Note: the PDK is modified. The flow below ran on IHP SG13G2 with a modified .lib file, in which the cells' delays, pin capacitances and power were randomly rescaled. The results are therefore not those of the original IHP SG13G2. The other PDK files (.lef, .gds, wire RC) are unchanged.

==> src/rtl/spi_loader.sv <==
// -----------------------------------------------------------------------------
// spi_loader
//
// Loads instruction and data memories from a serial master and then hands
// control to the processor.
//
// Each frame carries 12 bits, sent LSB first: a 4-bit address followed by an
// 8-bit data byte. mode_in selects the phase:
//   00 = idle/gap, 01 = instruction load, 10 = data load, 11 = run.
// After a complete frame the block issues a one-cycle write strobe to the
// selected memory. It then waits for mode 00 before it accepts another frame.
// If mode_in changes in the middle of a frame, the frame is dropped and
// frame_err pulses for one cycle.
//
// Optional feature: define SPI_LOADER_SYNC_EN to pass sclk_in, mosi_in and
// mode_in through 2-flop synchronizers. This adds 2 clk of latency.
//
// Ports
//   clk        system clock, rising edge
//   rst        synchronous, active-high reset
//   sclk_in    serial clock from the loader (free-running, period >= 2 clk)
//   mosi_in    serial data, valid at the sclk_in rising edge
//   mode_in    phase select (see above)
//   halt_in    processor finished; only used in run mode
//   imem_we    one-cycle instruction-memory write strobe
//   dmem_we    one-cycle data-memory write strobe
//   wr_addr    write address (shared), holds the last written value
//   wr_data    write data (shared), holds the last written value
//   done_out   load phase reached address 15, or halt_in while running
//   run_en     processor execute enable
//   frame_err  one-cycle pulse when a frame is aborted
// -----------------------------------------------------------------------------
module spi_loader (
  input  logic       clk,
  input  logic       rst,
  input  logic       sclk_in,
  input  logic       mosi_in,
  input  logic [1:0] mode_in,
  input  logic       halt_in,
  output logic       imem_we,
  output logic       dmem_we,
  output logic [3:0] wr_addr,
  output logic [7:0] wr_data,
  output logic       done_out,
  output logic       run_en,
  output logic       frame_err
);

  localparam logic [1:0] MODE_GAP  = 2'b00;
  localparam logic [1:0] MODE_IMEM = 2'b01;
  localparam logic [1:0] MODE_DMEM = 2'b10;
  localparam logic [1:0] MODE_RUN  = 2'b11;

  typedef enum logic [2:0] {
    S_IDLE,
    S_RECV,
    S_WRITE,
    S_GAP,
    S_RUN
  } state_t;

  // Effective inputs. These are either synchronized or taken directly.
  logic       sclk_e;
  logic       mosi_e;
  logic [1:0] mode_e;

`ifdef SPI_LOADER_SYNC_EN
  logic [1:0] sclk_sync;
  logic [1:0] mosi_sync;
  logic [1:0] mode_sync0;
  logic [1:0] mode_sync1;

  always_ff @(posedge clk) begin
    if (rst) begin
      sclk_sync  <= '0;
      mosi_sync  <= '0;
      mode_sync0 <= '0;
      mode_sync1 <= '0;
    end else begin
      sclk_sync  <= {sclk_sync[0], sclk_in};
      mosi_sync  <= {mosi_sync[0], mosi_in};
      mode_sync0 <= mode_in;
      mode_sync1 <= mode_sync0;
    end
  end

  assign sclk_e = sclk_sync[1];
  assign mosi_e = mosi_sync[1];
  assign mode_e = mode_sync1;
`else
  assign sclk_e = sclk_in;
  assign mosi_e = mosi_in;
  assign mode_e = mode_in;
`endif

  state_t      state;
  state_t      state_d;
  logic        sclk_prev;
  logic        sclk_rise;
  logic [1:0]  frame_mode;   // mode latched at frame start (01 or 10)
  logic [1:0]  last_mode;    // frame mode of the previous load phase
  logic [3:0]  bit_cnt;
  logic [11:0] shift_reg;
  logic [3:0]  wr_addr_q;
  logic [7:0]  wr_data_q;
  logic        last_addr_seen;

  logic        start_frame;
  logic        shift_en;
  logic        abort;

  assign sclk_rise = sclk_e & ~sclk_prev;

  // Next-state logic and control strobes.
  always_comb begin
    // NOTE: every signal gets a default before the case statement. A path
    // that leaves any of them unassigned would infer a latch.
    state_d     = state;
    start_frame = 1'b0;
    shift_en    = 1'b0;
    abort       = 1'b0;
    case (state)
      S_IDLE: begin
        if (mode_e == MODE_IMEM || mode_e == MODE_DMEM) begin
          start_frame = 1'b1;
          state_d     = S_RECV;
        end else if (mode_e == MODE_RUN) begin
          state_d = S_RUN;
        end
      end
      S_RECV: begin
        // A mode change wins over a simultaneous sclk edge. The partial
        // frame is dropped.
        if (mode_e != frame_mode) begin
          abort   = 1'b1;
          state_d = S_IDLE;
        end else if (sclk_rise) begin
          shift_en = 1'b1;
          if (bit_cnt == 4'd11) state_d = S_WRITE;
        end
      end
      S_WRITE: state_d = S_GAP;
      S_GAP:   if (mode_e == MODE_GAP) state_d = S_IDLE;
      S_RUN:   if (mode_e == MODE_GAP) state_d = S_IDLE;
      default: state_d = S_IDLE;
    endcase
  end

  // Control state.
  always_ff @(posedge clk) begin
    // NOTE: registers are updated with non-blocking assignments. Every read
    // in this block therefore sees the value from before the clock edge.
    if (rst) begin
      state          <= S_IDLE;
      sclk_prev      <= 1'b0;
      frame_mode     <= MODE_GAP;
      last_mode      <= MODE_GAP;
      bit_cnt        <= '0;
      wr_addr_q      <= '0;
      wr_data_q      <= '0;
      last_addr_seen <= 1'b0;
      frame_err      <= 1'b0;
    end else begin
      state     <= state_d;
      sclk_prev <= sclk_e;
      frame_err <= abort;
      if (start_frame) begin
        frame_mode <= mode_e;
        last_mode  <= mode_e;
        bit_cnt    <= '0;
        // A new load phase of the other memory type re-arms done_out.
        if (mode_e != last_mode) last_addr_seen <= 1'b0;
      end
      if (shift_en) bit_cnt <= bit_cnt + 4'd1;
      if (state == S_WRITE) begin
        wr_addr_q <= shift_reg[3:0];
        wr_data_q <= shift_reg[11:4];
        if (shift_reg[3:0] == 4'hF) last_addr_seen <= 1'b1;
      end
    end
  end

  // NOTE: the shift register is pure datapath and has no reset. Its contents
  // are only used in WRITE, and by then all 12 bits have been shifted in.
  always_ff @(posedge clk) begin
    if (shift_en) shift_reg <= {mosi_e, shift_reg[11:1]};
  end

  // During WRITE the fresh frame drives the bus directly. At all other times
  // the bus shows the value of the last completed write.
  assign wr_addr  = (state == S_WRITE) ? shift_reg[3:0]  : wr_addr_q;
  assign wr_data  = (state == S_WRITE) ? shift_reg[11:4] : wr_data_q;
  assign imem_we  = (state == S_WRITE) && (frame_mode == MODE_IMEM);
  assign dmem_we  = (state == S_WRITE) && (frame_mode == MODE_DMEM);
  assign run_en   = (state == S_RUN);
  assign done_out = run_en ? halt_in : last_addr_seen;

endmodule
==> config.mk <==
export PLATFORM = ihp-sg13g2
export DESIGN_NAME = spi_loader
export DESIGN_NICKNAME = d
export VERILOG_FILES = /design/src/rtl/spi_loader.sv
export SDC_FILE = /design/constraint.sdc
export NUM_CORES = 1
export LEC_CHECK = 0
export BUFFER_PORTS_ARGS = -buffer_cell sg13g2_buf_2
export CAP_MARGIN = 20
export CORE_MARGIN = 20
export CORE_UTILIZATION = 57
export DETAILED_ROUTE_END_ITERATION = 16
export HOLD_SLACK_MARGIN = 0.03
export LIB_FILES = /design/modified/sg13g2_stdcell_typ_1p20V_25C.lib
export PLACE_DENSITY = 0.81
export SYNTH_ARGS = -nofsm -noshare
export SYNTH_HDL_FRONTEND = slang
export SYNTH_SLANG_ARGS = --single-unit
==> constraint.sdc <==
create_clock -name clk -period 2.7 [get_ports clk]
set_input_delay 0.54 -clock clk [delete_from_list [all_inputs] [get_ports clk]]
set_output_delay 0.54 -clock clk [all_outputs]
set_load 0.05 [all_outputs]
==> ihp-sg13g2_excerpts/config.mk <==
# From ihp-sg13g2/config.mk (excerpt)
# The design's config.mk overrides what is set with ?=.
export DONT_USE_CELLS += \
sg13g2_lgcp_1 \
sg13g2_sighold \
sg13g2_slgcp_1 \
sg13g2_dfrbp_2
export MIN_ROUTING_LAYER    ?= Metal2
export MAX_ROUTING_LAYER    ?= Metal5
==> ihp-sg13g2_excerpts/tech.lef <==
# From ihp-sg13g2/lef/sg13g2_tech.lef (excerpt)
LAYER Metal2
  TYPE ROUTING ;
  DIRECTION VERTICAL ;
  PITCH 0.48 ;
  WIDTH 0.20 ;
END Metal2
LAYER Metal3
  TYPE ROUTING ;
  DIRECTION HORIZONTAL ;
  PITCH 0.42 ;
  WIDTH 0.20 ;
END Metal3
LAYER Metal4
  TYPE ROUTING ;
  DIRECTION VERTICAL ;
  PITCH 0.48 ;
  WIDTH 0.20 ;
END Metal4
LAYER Metal5
  TYPE ROUTING ;
  DIRECTION HORIZONTAL ;
  PITCH 0.42 ;
  WIDTH 0.20 ;
END Metal5
# From ihp-sg13g2/lef/sg13g2_stdcell.lef (excerpt)
SITE CoreSite
  CLASS CORE ;
  SIZE 0.48 BY 3.78 ;
END CoreSite
==> ihp-sg13g2_excerpts/setRC.tcl <==
# From ihp-sg13g2/setRC.tcl (excerpt)
# Resistance in kohm and capacitance in pF, per um of wire. Final timing uses extracted values instead.
set_layer_rc -layer Metal2 -resistance 2.53519E-03 -capacitance 1.69121E-04
set_layer_rc -layer Metal3 -resistance 1.54329E-03 -capacitance 1.82832E-04
set_layer_rc -layer Metal4 -resistance 6.31424E-04 -capacitance 1.66454E-04
set_layer_rc -layer Metal5 -resistance 6.84051E-04 -capacitance 8.57431E-05
set_wire_rc -signal -resistance 2.07259E-03 -capacitance 1.73072E-04
set_wire_rc -clock -resistance 2.48603E-03 -capacitance 1.44812E-04
==> ihp-sg13g2_excerpts/modified/cells.lib <==
/* modified .lib: these are not the original PDK's values */
/* Excerpt of the modified library that the flow read. Cells: for some kinds of gate, the type with
   the most instances after synthesis of the first run. It also covers part of the worst setup path
   after layout of the first run. Some of that path's arcs have their delay table, with only the
   index points near the path's slews and loads. Where several tables fit an arc's edges, the
   slowest sets its delay; tables that set no delay on this path are left out. The other tables are
   samples, cut to their first index points. Other cells, attributes and tables are omitted. */
/* /design/modified/sg13g2_stdcell_typ_1p20V_25C.lib (modified) */
library (sg13g2_stdcell_typ_1p20V_25C) {
  delay_model : table_lookup;
  capacitive_load_unit (1,pf);
  leakage_power_unit : "1pW";
  time_unit : "1ns";
  voltage_unit : "1V";
  nom_voltage : 1.2;
  power_lut_template (POWER_7x7ds1) {
    variable_1 : input_transition_time;
    variable_2 : total_output_net_capacitance;
  }
  lu_table_template (TIMING_DELAY_7x7ds1) {
    variable_1 : input_net_transition;
    variable_2 : total_output_net_capacitance;
  }
  power_lut_template (passive_POWER_7x1ds1) {
    variable_1 : input_transition_time;
  }
  cell (sg13g2_a21oi_1) {
    area : 9.072;
    cell_leakage_power : 67.5414;
    pin (Y) {
      direction : "output";
      function : "!((A1*A2)+B1)";
      timing () {
        related_pin : "A1";
        timing_sense : negative_unate;
        timing_type : combinational;
        cell_rise (TIMING_DELAY_7x7ds1) {
          index_1 ("0.0186, 0.0966, 0.174");
          index_2 ("0.001, 0.0234");
          values ( \
            "0.082562, 0.314517", \
            "0.12786, 0.371645", \
            "0.152656, 0.419676" \
          );
        }
      }
    }
    pin (A1) {
      direction : "input";
      capacitance : 0.00325503;
      rise_capacitance : 0.00322479;
      fall_capacitance : 0.00328527;
    }
    pin (A2) {
      direction : "input";
      capacitance : 0.00329345;
      rise_capacitance : 0.00334349;
      fall_capacitance : 0.00324341;
    }
    pin (B1) {
      direction : "input";
      capacitance : 0.00310855;
      rise_capacitance : 0.0031847;
      fall_capacitance : 0.00303241;
    }
  }
  cell (sg13g2_and2_1) {
    area : 9.072;
    cell_leakage_power : 97.7031;
    pin (X) {
      direction : "output";
      function : "(A*B)";
      timing () {
        related_pin : "A";
        timing_sense : positive_unate;
        timing_type : combinational;
        cell_rise (TIMING_DELAY_7x7ds1) {
          index_1 ("0.0186, 0.0966");
          index_2 ("0.001, 0.0234");
          values ( \
            "0.100772, 0.205325", \
            "0.149701, 0.255732" \
          );
        }
      }
      internal_power () {
        related_pin : "B";
        rise_power (POWER_7x7ds1) {
          index_1 ("0.0186, 0.0966, 0.174");
          index_2 ("0.001, 0.0234, 0.039");
          values ( \
            "0.00484723, 0.00509689, 0.00509834", \
            "0.0046943, 0.00491779, 0.00497755", \
            "0.00466645, 0.00485274, 0.0048743" \
          );
        }
      }
    }
    pin (A) {
      direction : "input";
      capacitance : 0.00221203;
      rise_capacitance : 0.0022136;
      fall_capacitance : 0.00221044;
    }
    pin (B) {
      direction : "input";
      capacitance : 0.00220642;
      rise_capacitance : 0.00225286;
      fall_capacitance : 0.00215998;
    }
  }
  cell (sg13g2_buf_2) {
    area : 9.072;
    pin (X) {
      direction : "output";
      function : "A";
      timing () {
        related_pin : "A";
        timing_sense : positive_unate;
        timing_type : combinational;
        cell_fall (TIMING_DELAY_7x7ds1) {
          index_1 ("0.0186, 0.0966, 0.174");
          index_2 ("0.0468, 0.078, 0.1296");
          values ( \
            "0.224299, 0.288602, 0.393789", \
            "0.293073, 0.357531, 0.462653", \
            "0.34021, 0.404948, 0.510052" \
          );
        }
      }
    }
    pin (A) {
      direction : "input";
      capacitance : 0.00251449;
      rise_capacitance : 0.00255648;
      fall_capacitance : 0.0024725;
    }
  }
  cell (sg13g2_buf_4) {
    area : 14.5152;
    pin (X) {
      direction : "output";
      function : "A";
      timing () {
        related_pin : "A";
        timing_sense : positive_unate;
        timing_type : combinational;
        cell_rise (TIMING_DELAY_7x7ds1) {
          index_1 ("0.0966, 0.174");
          index_2 ("0.001, 0.0936");
          values ( \
            "0.205988, 0.346518", \
            "0.259986, 0.405041" \
          );
        }
      }
    }
    pin (A) {
      direction : "input";
      capacitance : 0.00355406;
      rise_capacitance : 0.00370483;
      fall_capacitance : 0.00340331;
    }
  }
  cell (sg13g2_buf_8) {
    area : 23.5872;
    cell_leakage_power : 325.564;
    pin (X) {
      direction : "output";
      function : "A";
    }
    pin (A) {
      direction : "input";
      capacitance : 0.00822315;
      rise_capacitance : 0.0083605;
      fall_capacitance : 0.00808581;
    }
  }
  cell (sg13g2_dfrbpq_1) {
    area : 48.9888;
    cell_leakage_power : 362.466;
    pin (Q) {
      direction : "output";
      function : "IQ";
      timing () {
        related_pin : "CLK";
        timing_sense : non_unate;
        timing_type : rising_edge;
        cell_rise (TIMING_DELAY_7x7ds1) {
          index_1 ("0.0186, 0.0966, 0.174");
          index_2 ("0.0234, 0.039, 0.0648");
          values ( \
            "0.265867, 0.317846, 0.40409", \
            "0.311642, 0.363761, 0.449575", \
            "0.3423, 0.394405, 0.480206" \
          );
        }
      }
    }
    pin (CLK) {
      direction : "input";
      capacitance : 0.00243732;
      rise_capacitance : 0.00261303;
      fall_capacitance : 0.00223232;
      internal_power () {
        rise_power (passive_POWER_7x1ds1) {
          index_1 ("0.0186, 0.0966");
          values ( \
            "0.00872697, 0.0084218" \
          );
        }
      }
    }
    pin (D) {
      direction : "input";
      capacitance : 0.00124927;
      rise_capacitance : 0.00124039;
      fall_capacitance : 0.00125815;
    }
    pin (RESET_B) {
      direction : "input";
      capacitance : 0.00447626;
      rise_capacitance : 0.004485;
      fall_capacitance : 0.00446897;
    }
    ff (IQ,IQN) {
      clear : "RESET_B'";
      clocked_on : "CLK";
      next_state : "D";
    }
  }
  cell (sg13g2_inv_1) {
    area : 5.4432;
    cell_leakage_power : 40.9521;
    pin (Y) {
      direction : "output";
      function : "!(A)";
      timing () {
        related_pin : "A";
        timing_sense : negative_unate;
        timing_type : combinational;
        cell_rise (TIMING_DELAY_7x7ds1) {
          index_1 ("0.0186, 0.0966, 0.174");
          index_2 ("0.001, 0.0234");
          values ( \
            "0.0283793, 0.117158", \
            "0.0549701, 0.175783", \
            "0.0682538, 0.222221" \
          );
        }
      }
    }
    pin (A) {
      direction : "input";
      capacitance : 0.00266673;
      rise_capacitance : 0.00271486;
      fall_capacitance : 0.00261861;
    }
  }
  cell (sg13g2_mux2_1) {
    area : 18.144;
    cell_leakage_power : 86.2186;
    pin (X) {
      direction : "output";
      function : "(!S*A0)+(S*A1)";
      timing () {
        related_pin : "S";
        timing_sense : negative_unate;
        timing_type : combinational;
        when : "(A0 * !A1)";
        cell_fall (TIMING_DELAY_7x7ds1) {
          index_1 ("0.0186, 0.0966, 0.174, 0.3294");
          index_2 ("0.001, 0.0234");
          values ( \
            "0.158012, 0.23334", \
            "0.196071, 0.271317", \
            "0.220323, 0.295434", \
            "0.255111, 0.33033" \
          );
        }
      }
      internal_power () {
        related_pin : "S";
        rise_power (POWER_7x7ds1) {
          index_1 ("0.0186, 0.0966");
          index_2 ("0.001, 0.0234");
          values ( \
            "0.00825986, 0.00860621", \
            "0.00817674, 0.00850552" \
          );
        }
      }
    }
    pin (A0) {
      direction : "input";
      capacitance : 0.00291958;
      rise_capacitance : 0.00296416;
      fall_capacitance : 0.00287498;
    }
    pin (A1) {
      direction : "input";
      capacitance : 0.00302884;
      rise_capacitance : 0.00307325;
      fall_capacitance : 0.00298444;
    }
    pin (S) {
      direction : "input";
      capacitance : 0.00530283;
      rise_capacitance : 0.00535142;
      fall_capacitance : 0.00525423;
    }
  }
  cell (sg13g2_nand2_1) {
    area : 7.2576;
    cell_leakage_power : 52.8096;
    pin (Y) {
      direction : "output";
      function : "!(A*B)";
      timing () {
        related_pin : "B";
        timing_sense : negative_unate;
        timing_type : combinational;
        cell_fall (TIMING_DELAY_7x7ds1) {
          index_1 ("0.0186, 0.0966, 0.174");
          index_2 ("0.001, 0.0234, 0.039");
          values ( \
            "0.0518901, 0.189699, 0.283951", \
            "0.0883477, 0.244289, 0.339701", \
            "0.109477, 0.290611, 0.390723" \
          );
        }
      }
    }
    pin (A) {
      direction : "input";
      capacitance : 0.00279935;
      rise_capacitance : 0.00283981;
      fall_capacitance : 0.00275889;
    }
    pin (B) {
      direction : "input";
      capacitance : 0.00288878;
      rise_capacitance : 0.00300315;
      fall_capacitance : 0.00277439;
    }
  }
  cell (sg13g2_nor2_1) {
    area : 7.2576;
    cell_leakage_power : 40.6325;
    pin (Y) {
      direction : "output";
      function : "!(A+B)";
    }
    pin (A) {
      direction : "input";
      capacitance : 0.00270621;
      rise_capacitance : 0.00268084;
      fall_capacitance : 0.00273157;
    }
    pin (B) {
      direction : "input";
      capacitance : 0.00259796;
      rise_capacitance : 0.00266357;
      fall_capacitance : 0.00253235;
    }
  }
  cell (sg13g2_nor2_2) {
    area : 10.8864;
    pin (Y) {
      direction : "output";
      function : "!(A+B)";
      timing () {
        related_pin : "B";
        timing_sense : negative_unate;
        timing_type : combinational;
        cell_rise (TIMING_DELAY_7x7ds1) {
          index_1 ("0.0186, 0.0966, 0.174, 0.3294");
          index_2 ("0.001, 0.0234");
          values ( \
            "0.0531141, 0.169832", \
            "0.0882102, 0.227844", \
            "0.10627, 0.276358", \
            "0.131315, 0.350545" \
          );
        }
      }
    }
    pin (A) {
      direction : "input";
      capacitance : 0.00516495;
      rise_capacitance : 0.00512426;
      fall_capacitance : 0.00520565;
    }
    pin (B) {
      direction : "input";
      capacitance : 0.00498784;
      rise_capacitance : 0.0051185;
      fall_capacitance : 0.00485718;
    }
  }
  cell (sg13g2_o21ai_1) {
    area : 9.072;
    cell_leakage_power : 77.2504;
    pin (Y) {
      direction : "output";
      function : "!((A1+A2)*B1)";
      timing () {
        related_pin : "A1";
        timing_sense : negative_unate;
        timing_type : combinational;
        cell_rise (TIMING_DELAY_7x7ds1) {
          index_1 ("0.0186, 0.0966, 0.174");
          index_2 ("0.001, 0.0234");
          values ( \
            "0.0855571, 0.286243", \
            "0.122046, 0.327721", \
            "0.145772, 0.363219" \
          );
        }
      }
    }
    pin (A1) {
      direction : "input";
      capacitance : 0.00394471;
      rise_capacitance : 0.00405309;
      fall_capacitance : 0.00383634;
    }
    pin (A2) {
      direction : "input";
      capacitance : 0.0039085;
      rise_capacitance : 0.00412722;
      fall_capacitance : 0.00368978;
    }
    pin (B1) {
      direction : "input";
      capacitance : 0.00375527;
      rise_capacitance : 0.00386056;
      fall_capacitance : 0.00364998;
    }
  }
  cell (sg13g2_or2_2) {
    area : 10.8864;
    cell_leakage_power : 107.596;
    pin (X) {
      direction : "output";
      function : "(A+B)";
      timing () {
        related_pin : "A";
        timing_sense : positive_unate;
        timing_type : combinational;
        cell_rise (TIMING_DELAY_7x7ds1) {
          index_1 ("0.0186, 0.0966, 0.174");
          index_2 ("0.001, 0.0468, 0.078");
          values ( \
            "0.10719, 0.222481, 0.292764", \
            "0.174076, 0.290605, 0.360861", \
            "0.219768, 0.339747, 0.409887" \
          );
        }
      }
    }
    pin (A) {
      direction : "input";
      capacitance : 0.0021368;
      rise_capacitance : 0.0021266;
      fall_capacitance : 0.002147;
    }
    pin (B) {
      direction : "input";
      capacitance : 0.00198676;
      rise_capacitance : 0.00203235;
      fall_capacitance : 0.00194116;
    }
  }
  cell (sg13g2_tiehi) {
    area : 7.2576;
    cell_leakage_power : 23.2264;
    pin (L_HI) {
      direction : "output";
      function : "1";
    }
  }
  cell (sg13g2_xnor2_1) {
    area : 14.5152;
    cell_leakage_power : 122.703;
    pin (Y) {
      direction : "output";
      function : "!(A^B)";
      timing () {
        related_pin : "A";
        timing_sense : non_unate;
        timing_type : combinational;
        cell_rise (TIMING_DELAY_7x7ds1) {
          index_1 ("0.0186, 0.0966, 0.174");
          index_2 ("0.001, 0.0234");
          values ( \
            "0.0685391, 0.234883", \
            "0.103242, 0.275415", \
            "0.124799, 0.310422" \
          );
        }
      }
    }
    pin (A) {
      direction : "input";
      capacitance : 0.00612775;
      rise_capacitance : 0.00616393;
      fall_capacitance : 0.00609157;
    }
    pin (B) {
      direction : "input";
      capacitance : 0.00554626;
      rise_capacitance : 0.00556947;
      fall_capacitance : 0.00552304;
    }
  }
}
Results with the modified .lib:
Word level (Yosys, flattened, before mapping)
Cells that the tools add are included.
{ "totals": {"wordCells": 60, "in_bits": 7, "out_inout_bits": 17, "regBits": 36} }
{ "classes": {"n_addsub": 1, "reduce_logical": 9, "n_eq_ne": 16, "bitwise": 3, "n_mux": 22} }
{ "op_table": {"columns": ["operator", "n"], "rows": [
  ["3-bit two-way mux", 6],
  ["4-bit two-way mux", 3],
  ["3-bit one-hot mux with 4 select lines", 1],
  ["1-bit two-way mux", 11],
  ["3-bit inequality test, second input constant", 3],
  ["4-bit == test, second input constant", 2],
  ["8-bit two-way mux", 1],
  ["2-bit == test, second input constant", 3],
  ["3-bit by 2-bit == test with 1-bit output, second input constant", 2],
  ["4-bit by 1-bit adder with 4-bit output, second input constant", 1],
  ["2-bit by 1-bit == test with 1-bit output, second input constant", 2],
  ["4-bit AND reduction", 1],
  ["2-bit OR reduction", 2],
  ["3-bit by 1-bit == test with 1-bit output, second input constant", 1],
  ["3-bit == test, second input constant", 1],
  ["3-bit logical NOT", 1],
  ["1-bit logical AND", 2],
  ["2-bit logical NOT", 1],
  ["2-bit by 1-bit inequality test with 1-bit output, second input constant", 1],
  ["2-bit inequality test", 1],
  ["1-bit NOT", 2],
  ["2-bit nonzero test", 1],
  ["1-bit AND", 1],
  ["1-bit logical OR", 1]
]} }

Logic depth before layout (Yosys ltp)
Gate-level depths: netlist of the first run.
{ "depth": {"depth_word": 7, "depth_mapped": 7, "ltp_nobuf": 5} }

Worst setup path before layout of the first run
OpenSTA, ideal clock, no wires.
{ "synth_path": {"kind": "register -> output", "startpoint": "register state[0]", "endpoint": "output port done_out", "t_required_ns": 2.160, "n_path_buf": 1, "stages_incl_launch_ff": 5, "setup_slack_ns": 0.389, "arrival_ns": 1.771, "path_cell_list": "dfrbpq_1 -> or2_1 -> buf_1 -> nor2_1 -> mux2_1"} }
{ "synth_via": {"elab_chain_len": 2} }
{ "synth_rtl": {"columns": ["item", "line_no", "source"], "rows": [
  ["start, declared", "96", "state_t state;"],
  ["start signal, assigned", "164", "state <= state_d;"],
  ["3-bit == test", "195", "assign run_en = (state == S_RUN);"],
  ["net run_en", "45", "output logic run_en,"],
  ["1-bit two-way mux", "196", "assign done_out = run_en ? halt_in : last_addr_seen;"],
  ["end, declared", "44", "output logic done_out,"]
]} }
The timed path passes the listed nets, and every way through them passes these cells.

Final worst setup path of the first run
{ "layout_path": {"startpoint": "register state[1]", "endpoint": "output port wr_addr[0]"} }
{ "layout_via": {"elab_chain_len": 2} }
{ "layout_rtl": {"columns": ["item", "line_no", "source"], "rows": [
  ["3-bit by 2-bit == test with 1-bit output", "191", "assign wr_addr = (state == S_WRITE) ? shift_reg[3:0] : wr_addr_q;"],
  ["4-bit two-way mux", null, null],
  ["end, declared", "42", "output logic [3:0] wr_addr,"]
]} }
No other way between the ends.

Cells and area after synthesis of the first run, for the excerpt's cell types
{ "synth_cell_usage": {"columns": ["lib_cell", "n", "total_area_um2"], "rows": [
  ["dfrbpq_1", 36, 1763.6],
  ["mux2_1", 22, 399.2],
  ["and2_1", 15, 136.1],
  ["nor2_1", 9, 65.3],
  ["a21oi_1", 8, 72.6],
  ["nand2_1", 6, 43.5],
  ["o21ai_1", 5, 45.4],
  ["buf_8", 4, 94.3],
  ["inv_1", 3, 16.3],
  ["xnor2_1", 2, 29.0],
  ["buf_4", 1, 14.5],
  ["nor2_2", 1, 10.9],
  ["or2_2", 1, 10.9],
  ["buf_2", 1, 9.1],
  ["tiehi", 1, 7.3],
  ["other types (20)", 38, 455.4],
  ["all cells", 153, 3173.3]
]} }

Cell delays on the worst setup path of the routed design of the first run
Loads are pin plus wire capacitance. Wire resistance can move a delay away from a plain table lookup.
{ "layout_launch": {"kind": "register -> output", "launch_clk_at_ns": 0.4389} }
{ "layout_path_arcs": {"columns": ["lib_cell", "pins", "edge_in_out", "wire_delay_in_ns", "input_transition_ns", "load_cap_pF", "cell_delay_ns"], "rows": [
  ["dfrbpq_1", "CLK to Q", "rise to rise", 0.0000, 0.0732, 0.0312, 0.3238],
  ["nand2_1", "B to Y", "rise to fall", 0.0003, 0.1585, 0.0136, 0.2043],
  ["nor2_2", "B to Y", "fall to rise", 0.0001, 0.1506, 0.0150, 0.2012],
  ["buf_4", "A to X", "rise to rise", 0.0002, 0.1670, 0.0556, 0.3397],
  ["mux2_1", "S to X", "rise to fall", 0.0005, 0.1351, 0.0095, 0.2367],
  ["buf_2", "A to X", "fall to fall", 0.0001, 0.0601, 0.0527, 0.2725]
]} }
{ "layout_path_end": {"arrival_ns": 2.0192, "t_required_ns": 2.1600, "setup_slack_ns": 0.1408} }

Results with the modified .lib:
==> impl_results.md, run 1 <==
* Metal2 wire length at roughly 2.6 mm
* Die area at between 10000 and 15000 µm²
* CP max stage delay at ~0.34 ns
* Slowest CP cell: buf_4
* Max-fanout violation count at 0
* Post-Synthesis Cells at 153
* Nets at between 200 and 250
* Final Hold Viols at 0
* Crit-path max FO at 8
* FF-to-FF End: bit_cnt[3]
* Share of layout cells above drive strength 1 at between 20% and 30%
* Residual DRC count at 0
* VDD IR max at about 1.3 mV
* Chip Height at roughly 110 µm
* Hold/Removal Path Class: primary input to register
* Max Cap Viol at 0
* Ys Warns at 1
* Worst-path clk slew at 0.07 ns
* Total power at roughly 1000 µW
* Antenna diode count at 0
* Critical path launch point: state[1]
* R2R depth at 5
* First DRT Iteration DRCs at 56
* F_max at 391 MHz
* Slew @ Worst Pin at 0.388 ns
* Final wirelength at 4.65 mm
* Number of fill cells in the layout at around 250
* P&R area growth vs syn at 17.2%
* Routability cong. at 0.478
* Clk_skew at between 0.009 and 0.01 ns
* Register area share after synthesis at between 50% and 60%
* DR pass1 iterations at 4
* Pin count of the biggest net entering global routing at 9
* Worst setup path endpoint: wr_addr[0]
* Clk sinks at 36
* Number of core rows at 19
* Total CTS buffers at 9
* CTS H-tree lvls at 3
* WL/cell at ~21 µm
* Pleak at 0.0556 µW
* Cell area power density at around 270 nW/µm²
* CP Capture Type: output port
* Worst EP required at between 2 and 2.5 ns
* Crit start category: register
* Slew Limit Fails at 0
* Post-synth top flop: dfrbpq_1
* Clock Path Buffers at 2
* Routed Antenna Nets at 0
* Period utilization at between 90 and 100%
* Setup violators final at 0
* TAP cells at 0
* Min Tclk post-route at ~2.6 ns
* Worst reg2reg setup slack at 0.82 ns
* TritonCTS clock tree: built
* Die width at between 100 and 150 µm
* WL Metal4 at a little over 100 µm
* DP Wirelength at approximately 3.5 mm
* Critical setup path kind: register to output port
* CP Depth at 5
* Via count at between 1000 and 1500
* Setup bufs post-CTS at 0
* Root Buffer: buf_4
* RR Startpoint: state[0]
* Number of flip-flops under the largest register name at 12
* Area of the mapped netlist at 3170 µm²
* WP buf/inv at 2
* Largest delay contributor family on the critical path: buffers and inverters
* Clk Latency, worst-skew pair at about 0.44 ns
* # hold bufs at CTS at 0
* Max_slew headroom at approximately 85%
* Global-route wire length before repair at around 7.5 mm
* Post-layout util at around 70%
* Starting Density at between 50 and 60%
* Tot GR Track Use at 5.43%
* Core outline area at roughly 5300 µm²
* Worst path cell trace: nand2_1, nor2_2, buf_4, mux2_1, buf_2
* Synth unique cells at 35
* Vias in the first global route at ~1200
* Outcome: complete, no violations
* Synthesis-stage register bit count at 36
* Antenna violations before repair at 0
* RSZ-0062 raised after global routing: yes
* Boundary Pins at 24
* DR vias/cell at roughly 5.3
* Metal3 routed WL at ~1.9 mm
* Arr. time, crit path at a little over 2 ns
* Syn Area/Cell at between 20 and 25 µm²
* Total gr overflow at 0
* Port-buffer cells at 23
[repair_timing]
| item | 4_1_cts | 5_1_grt |
|---|---|---|
| endpoints found under the setup margin | 8 | 13 |
| pin swaps | 0 | 0 |
| resized for setup | 1 | 2 |
[where the power goes]
group,switching (µW),internal (µW),total [µW]
logic,88.2,60.5,149
registers,19.4,599,618
clock network,114,131,245
total,221,790,1010
[routing by layer]
layer   global-route usage, %  vias up  share of wire, %
Metal5                      0        -                 0
Metal4                      0        0               2.2
Metal3                   7.84       21                41
Metal2                   14.8      503                57
Metal1                      -      651                 -
[worst reg2reg max path: stages (launching register included)]
cell      delay [ns]
dfrbpq_1        0.31
or2_1           0.33
nor3_2          0.40
a21oi_1         0.36
nand2_1         0.16
a21oi_1         0.17
[stage by stage]
| step | TNS, ns | hold slack [ns] | cell area (µm²) | setup WS [ns] | std cells |
|---|---|---|---|---|---|
| detailed placement | 0 | 0.387 | 3540 | 0.353 | 208 |
| global placement | 0 | 0.383 | 3540 | 0.442 | 208 |
| global route | -0.170 | 0.338 | 3720 | -0.0445 | 221 |
| finish | 0 | 0.372 | 3720 | 0.141 | 221 |
| floorplan | 0 | 0.367 | 3430 | 0.389 | 188 |
| CTS | 0 | 0.355 | 3710 | 0.0213 | 221 |
[cells in the final DEF, fill, tap and decap left out, types with 3 or more instances in the layout]
master	count
dfrbpq_1	36
tiehi	36
buf_2	29
mux2_1	22
and2_1	15
buf_4	10
nor2_1	9
a21oi_1	8
nand2_1	6
nor2b_1	5
o21ai_1	5
nor3_1	4
inv_1	3
nor4_1	3
mux2_2	3
buf_1	3
[area by class of cell]
class / instances / area (µm²) / share of cell area (%)
Clock buffer: 13 / 167 / 4.49
Sequential cell: 36 / 1760 / 47.4
Timing Repair Buffer: 29 / 263 / 7.08
Inverter: 4 / 23.6 / 0.634
Tie cell: 36 / 261 / 7.03
Multi-Input combinational cell: 103 / 1240 / 33.3
[worst min-delay path by stage]
| stage | start | to | depth (start not counted) | slack, ns |
|---|---|---|---|---|
| 2_1_floorplan | shift_reg[0] | shift_reg[0] | 1 | 0.37 |
| 3_3_place_gp | shift_reg[0] | shift_reg[0] | 1 | 0.38 |
| 3_5_place_dp | shift_reg[10] | shift_reg[9] | 1 | 0.39 |
| 4_1_cts | sclk_in | sclk_prev | 2 | 0.35 |
| 5_1_grt | mosi_in | shift_reg[11] | 2 | 0.34 |
| 6_report | sclk_in | sclk_prev | 2 | 0.37 |
[cells by family (layout without fill, tap and decap cells)]
family | Yosys count | count (layout) | synth area share, %
simple gates | 57 | 57 | 17.3
flops | 36 | 36 | 55.6
mux | 25 | 25 | 14.5
compound gates | 17 | 17 | 5.43
buf+inv | 13 | 46 | 5.15
xor+xnor | 4 | 4 | 1.83
other cells | 1 | 36 | 0.229
[cell usage after synthesis (2+ instances only)]
library cell	count	area [µm²]
a21oi_1	8	72.6
a221oi_1	2	29.0
nor3_2	2	32.7
o21ai_1	5	45.4
xor2_1	2	29.0
mux2_2	3	59.9
mux2_1	22	399
and2_1	15	136
buf_1	3	21.8
and3_1	2	25.4
buf_8	4	94.3
nor2b_1	5	45.4
nor3_1	4	36.3
inv_1	3	16.3
xnor2_1	2	29.0
nand2b_1	2	18.1
nand2_1	6	43.5
dfrbpq_1	36	1760
nor4_1	3	32.7
nor2_1	9	65.3
No activity file was read; power rests on OpenSTA's default activity.
==> run 2: changes to the inputs <==
--- a/config.mk
+++ b/config.mk
@@ -7,7 +7,7 @@
 export LEC_CHECK = 0
 export BUFFER_PORTS_ARGS = -buffer_cell sg13g2_buf_2
 export CAP_MARGIN = 20
-export CORE_MARGIN = 20
+export CORE_MARGIN = 30
 export CORE_UTILIZATION = 57
 export DETAILED_ROUTE_END_ITERATION = 16
 export HOLD_SLACK_MARGIN = 0.03
Results with the modified .lib:
==> impl_results.md, run 2 (same netlist as run 1, synthesis figures left out) <==
* Outcome: complete, no violations
* Hold/Removal Path Class: primary input to register
* VDD IR max at between 1 and 1.5 mV
* Global-route wire length before repair at 8.16 mm
* Routability cong. at between 0.4 and 0.5
* Nets at roughly 230
* TritonCTS clock tree: built
* Clk sinks at 36
* Post-Place Cells at ~210
* Total gr overflow at 0
* Routed Antenna Nets at 0
* Number of core rows at 19
* Period utilization at between 90% and 100%
* Min Tclk post-route at 2.57 ns
* Max_slew headroom at ~82%
* Worst-path clk slew at approximately 0.080 ns
* Most frequent cells in the layout: 36 x dfrbpq_1, 36 x tiehi, 28 x buf_2
* Tot GR Track Use at 4.14%
* Cell area power density at approximately 270 nW/µm²
* Starting Density at ~60%
* Die area at between 15000 and 20000 µm²
* Logic pwr share at between 15 and 20%
* Final wirelength at just over 5 mm
* Share of layout cells above drive strength 1 at a little under a quarter
* P&R area growth vs syn at 18.3%
* Clock Path Buffers at 2
* Worst path cell trace: nand2_1, nor2_2, buf_8, mux2_1, buf_2
* F_max at 389 MHz
* Port-buffer cells at 23
* Core outline area at between 5000 and 6000 µm²
* WP buf/inv at 2
* Boundary Pins at 24
* Total CTS buffers at 9
* Residual DRC count at 0
* Root Buffer: buf_4
* CTS H-tree lvls at 3
* Post-layout util at 70.7%
* Die width at 135 µm
* Max Cap Viol at 0
* Setup violators final at 0
* Slew Limit Fails at 0
* Number of flip-flops under the largest register name at 12
* Slew @ Worst Pin at 0.444 ns
* Worst EP required at around 2.2 ns
* Critical setup path kind: register to output port
* Number of fill cells in the layout at approximately 250
* Max-fanout violation count at 0
* TAP cells at 0
* Arr. time, crit path at between 2 and 2.5 ns
* Pint at approximately 800 µW
* Total power at between 1000 and 1500 µW
* WL/cell at around 23 µm
* RSZ-0062 raised after global routing: no
* Via count at approximately 1200
* Chip Height at between 100 and 150 µm
* Antenna diode count at 0
* Antenna violations before repair at 0
* Sequential Power Share at 60.7%
* Placed Area at approximately 3500 µm²
* Switching share of power at roughly 22%
* Pin count of the biggest net entering global routing at 9
* Vias in the first global route at ~1300
* First DRT Iteration DRCs at around 120
* Crit-path max FO at 8
* DP Wirelength at 3.98 mm
* Non-filler cells, final at ~220
* Crit start category: register
* Largest delay contributor family on the critical path: buffers and inverters
* CP Capture Type: output port
* Pleak at between 0.05 and 0.06 µW
* CP max stage delay at roughly 0.32 ns
* Clk_skew at 0.0111 ns
* Clk Latency, worst-skew pair at 0.44 ns
* DR vias/cell at between 5 and 6
* Slowest CP cell: dfrbpq_1
* Clk network pwr share at about a quarter
* DR pass1 iterations at 4
* Final setup TNS at 0 ns
* Post-route cell area at approximately 3800 µm²
* Final Hold Viols at 0
* Psw at 226 µW
==> run 2: cell types whose count changed in the layout (fill, tap and decap cells not counted), sizes merged <==
cell / before / now
buf: 42 / 44
==> run 2: path summary, 6_finish.rpt <==
check | startpoint | slack [ns] | depth (start not counted) | to
setup reg to reg | state[0] | 0.68 | 5 | bit_cnt[1]
setup / recovery | state[1] | 0.13 | 5 | wr_data[0]
hold reg to reg | shift_reg[5] | 0.41 | 1 | shift_reg[5]
hold / removal | sclk_in | 0.40 | 2 | sclk_prev
==> run 2: timing repair <==
| action | CTS | global route |
|---|---|---|
| pin swaps | 1 | 1 |
| setup buffers | 2 | 0 |
| hold buffers | 0 | 0 |
| gates resized for setup | 2 | 4 |
| endpoints found under the setup margin | 9 | 6 |
==> run 2: metrics by stage <==
| step | hold slack, ns | worst slack, ns |
|---|---|---|
| after floorplan | 0.367 | 0.389 |
| after global placement | 0.385 | 0.436 |
| after detailed placement | 0.388 | 0.313 |
| after CTS | 0.386 | 0.0480 |
| after global routing | 0.360 | 0.00707 |
| final | 0.396 | 0.127 |
==> run 2: cell type report <==
cell class                 count  area (µm²)  share of cell area, %
timing repair buffer          31         299                   7.97
clock buffer                  13         167                   4.45
inverter                       4        23.6                  0.628
multi-input combinational    103        1240                   33.0
tie                           36         261                   6.96
sequential                    36        1760                   47.0
==> run 2: power by group through the flow <==
stage	Sequential [µW]	Clock (µW)	Combinational, µW
5_1_grt	622	268	171
3_5_place_dp	632	0	148
4_1_cts	620	247	155
6_report	620	243	158
2_1_floorplan	628	0	124
3_3_place_gp	630	0	144
==> run 2: layer usage <==
metal	wire length (µm)	GRT usage (%)
Metal2	2870	10.8
Metal5	0	0
Metal4	114	0
Metal3	2180	6.27
==> run 3: changes to the inputs <==
--- a/config.mk
+++ b/config.mk
@@ -5,6 +5,7 @@
 export SDC_FILE = /design/constraint.sdc
 export NUM_CORES = 1
 export LEC_CHECK = 0
+export ABC_AREA = 1
 export BUFFER_PORTS_ARGS = -buffer_cell sg13g2_buf_2
 export CAP_MARGIN = 20
 export CORE_MARGIN = 30
Results with the modified .lib:
==> impl_results.md, run 3 <==
* Clk_skew at around 0.0083 ns
* Antenna diode count at 0
* Clk Latency, worst-skew pair at roughly 0.43 ns
* Worst path cell trace: inv_1, nand3_1, buf_2, buf_4, nand2b_1, o21ai_1, inv_1, buf_4
* Pleak at ~0.055 µW
* Slowest CP cell: dfrbpq_1
* Worst reg2reg setup slack at a little over 0.8 ns
* Outcome: complete, no violations
* CP max stage delay at between 0.2 and 0.3 ns
* WP buf/inv at 5
* CP Capture Type: output port
* Crit start category: register
* Pin count of the biggest net entering global routing at 9
* Ys Warns at 1
* Worst-path clk slew at around 0.07 ns
* Worst hold path depth at 3
* Main combinational cell family by area after synthesis: simple AND/OR/NAND/NOR gates
* Ranking of synthesized cells by area: dfrbpq_1 55%, nand2_1 7.6%, inv_1 5.7%
* Simple-Gate Fraction of Synth Area at between 20% and 30%
* Dominant cell by count in the synthesized netlist: dfrbpq_1
* RSZ-0062 raised after global routing: no
* TritonCTS clock tree: built
* Starting Density at 60.0%
* Routed Antenna Nets at 0
* Clock Path Buffers at 2
* Share of the synthesized area in the top cell type at around 55%
* Slew @ Worst Pin at between 0.3 and 0.4 ns
* F_max at approximately 400 MHz
* RR Startpoint: state[1]
* Largest delay contributor family on the critical path: buffers and inverters
* Die area at 18300 µm²
* Via count at ~1400
* Number of fill cells in the layout at around 250
* TAP cells at 0
* Synthesis-stage register bit count at 36
* Cell area power density at approximately 450 nW/µm²
* Area of the mapped netlist at 3230 µm²
* Number of core rows at 19
* Post-Synthesis Cells at 211
* Worst Hold End: sclk_prev
* DP Wirelength at about 3.8 mm
* Worst EP required at between 2 and 2.5 ns
* Setup violators final at 0
* P&R area growth vs syn at 21.6%
* Tot GR Track Use at 3.82%
* Cell taking the most area after synthesis: dfrbpq_1
* Final Hold Viols at 0
* XOR/XNOR Fraction of Synth Area at under 10%
* Post-synthesis mux area share at less than 1%
* Min Tclk post-route at approximately 2.5 ns
* Chip Height at 135 µm
* DR vias/cell at roughly 4.8
* Most frequent cells in the layout: 36 x dfrbpq_1, 36 x tiehi, 34 x inv_1, 34 x nand2_1, 23 x buf_2
* Global-route wire length before repair at between 7 and 8 mm
* Hold/Removal Path Class: primary input to register
* Vias in the first global route at approximately 1400
* First DRT Iteration DRCs at between 50 and 60
* # hold bufs at CTS at 0
* Share of layout cells above drive strength 1 at approximately 18%
* R2R depth at 7
* Fin worst setup slack at 0.200 ns
* Hold Startpoint: sclk_in
* Register area share after synthesis at between 50 and 60%
* Period utilization at a little over 90%
* Residual DRC count at 0
* Total gr overflow at 0
* Critical setup path kind: register to output port
* Routability cong. at 0.490
* FF-to-FF End: shift_reg[9]
* Max Cap Viol at 0
* CTS H-tree lvls at 3
* Clk sinks at 36
* Syn Area/Cell at between 15 and 20 µm²
* Root Buffer: buf_4
* Final setup TNS at 0 ns
* Arr. time, crit path at roughly 2.0 ns
* Slew Limit Fails at 0
* Synth cell count leaders: 36 x dfrbpq_1, 34 x inv_1, 34 x nand2_1
* Post-place setup slack at approximately 0.39 ns
* Nets at between 200 and 300
* Number of flip-flops under the largest register name at 12
* Antenna violations before repair at 0
* Final wirelength at roughly 5 mm
* Total CTS buffers at 9
* Die width at around 140 µm
* Max-fanout violation count at 0
* Max_slew headroom at 87.0%
* VDD IR max at 3.29 mV
* Boundary Pins at 24
* WL/cell at roughly 17 µm
* Core outline area at between 5000 and 6000 µm²
* Crit-path max FO at 8
* Post-synth top flop: dfrbpq_1
* Compound-cell area share of the yosys netlist at 8.83%
* Port-buffer cells at 23
* DR pass1 iterations at 4
* Synth unique cells at 23
[run 3: cell type report]
type / count / area [µm²] / area share [%]
sequential: 36 / 1760 / 44.9
multi-input combinational: 131 / 1160 / 29.6
timing repair buffer: 35 / 365 / 9.29
tie: 36 / 261 / 6.65
inverter: 36 / 207 / 5.27
clock buffer: 13 / 167 / 4.25
[run 3: repair_timing]
item / 4_1_cts / 5_1_grt
setup endpoints to repair: 8 / 8
gates resized for setup: 3 / 10
setup buffers: 0 / 1
pin swaps: 0 / 2
gates cloned: 0 / 0
[run 3: cells by family (layout without fill, tap and decap cells)]
group	after synthesis	after routing
and+or+nand+nor	96	96
buffers and inverters	43	84
DFF	36	36
AOI/OAI and AO/OA	29	29
xor gates and xnor gates	5	5
other	1	36
muxes	1	1
[run 3: metal layers]
metal / wire [µm] / share of wire, % / vias to the layer above / GRT usage (%)
Metal1: - / - / 795 / -
Metal2: 2680 / 55 / 564 / 9.48
Metal3: 2120 / 44 / 10 / 6.15
Metal4: 63 / 1.3 / 0 / 0
Metal5: 0 / 0 / - / 0
[run 3: worst reg2reg max path, stage delays in order (launching register included)]
cell      delay [ns]
dfrbpq_1        0.27
inv_4           0.06
nand3_1         0.20
nor2_2          0.28
nand2_2         0.24
buf_1           0.38
nor2_1          0.22
a21oi_2         0.10
[run 3: where the power goes]
group	internal (µW)	switching, µW
clock network	131	110
logic	236	471
registers	749	61.4
[run 3: worst max path at each step]
stage              from         end  slack [ns]  cells past startpoint
3_3_place_gp   state[0]  wr_data[6]        0.43                      8
3_5_place_dp   state[0]  wr_data[6]        0.39                      8
5_1_grt        state[0]  wr_data[7]       0.001                      7
6_report       state[0]  wr_data[6]        0.20                      8
4_1_cts        state[0]  wr_data[0]        0.03                      8
2_1_floorplan  state[0]     dmem_we        0.37                      5
[run 3: through the flow]
| stage | utilization, % | power (µW) | instance area [µm²] | hold WS, ns | instances |
|---|---|---|---|---|---|
| after floorplan | - | 1320 | 3480 | 0.348 | 246 |
| after global placement | 68.5 | 1480 | 3690 | 0.368 | 273 |
| after detailed placement | 68.5 | 1490 | 3690 | 0.377 | 273 |
| after CTS | 71.7 | 1730 | 3860 | 0.383 | 286 |
| after global routing | 73.0 | 1870 | 3930 | 0.367 | 287 |
| final | 73.0 | 1760 | 3930 | 0.396 | 287 |
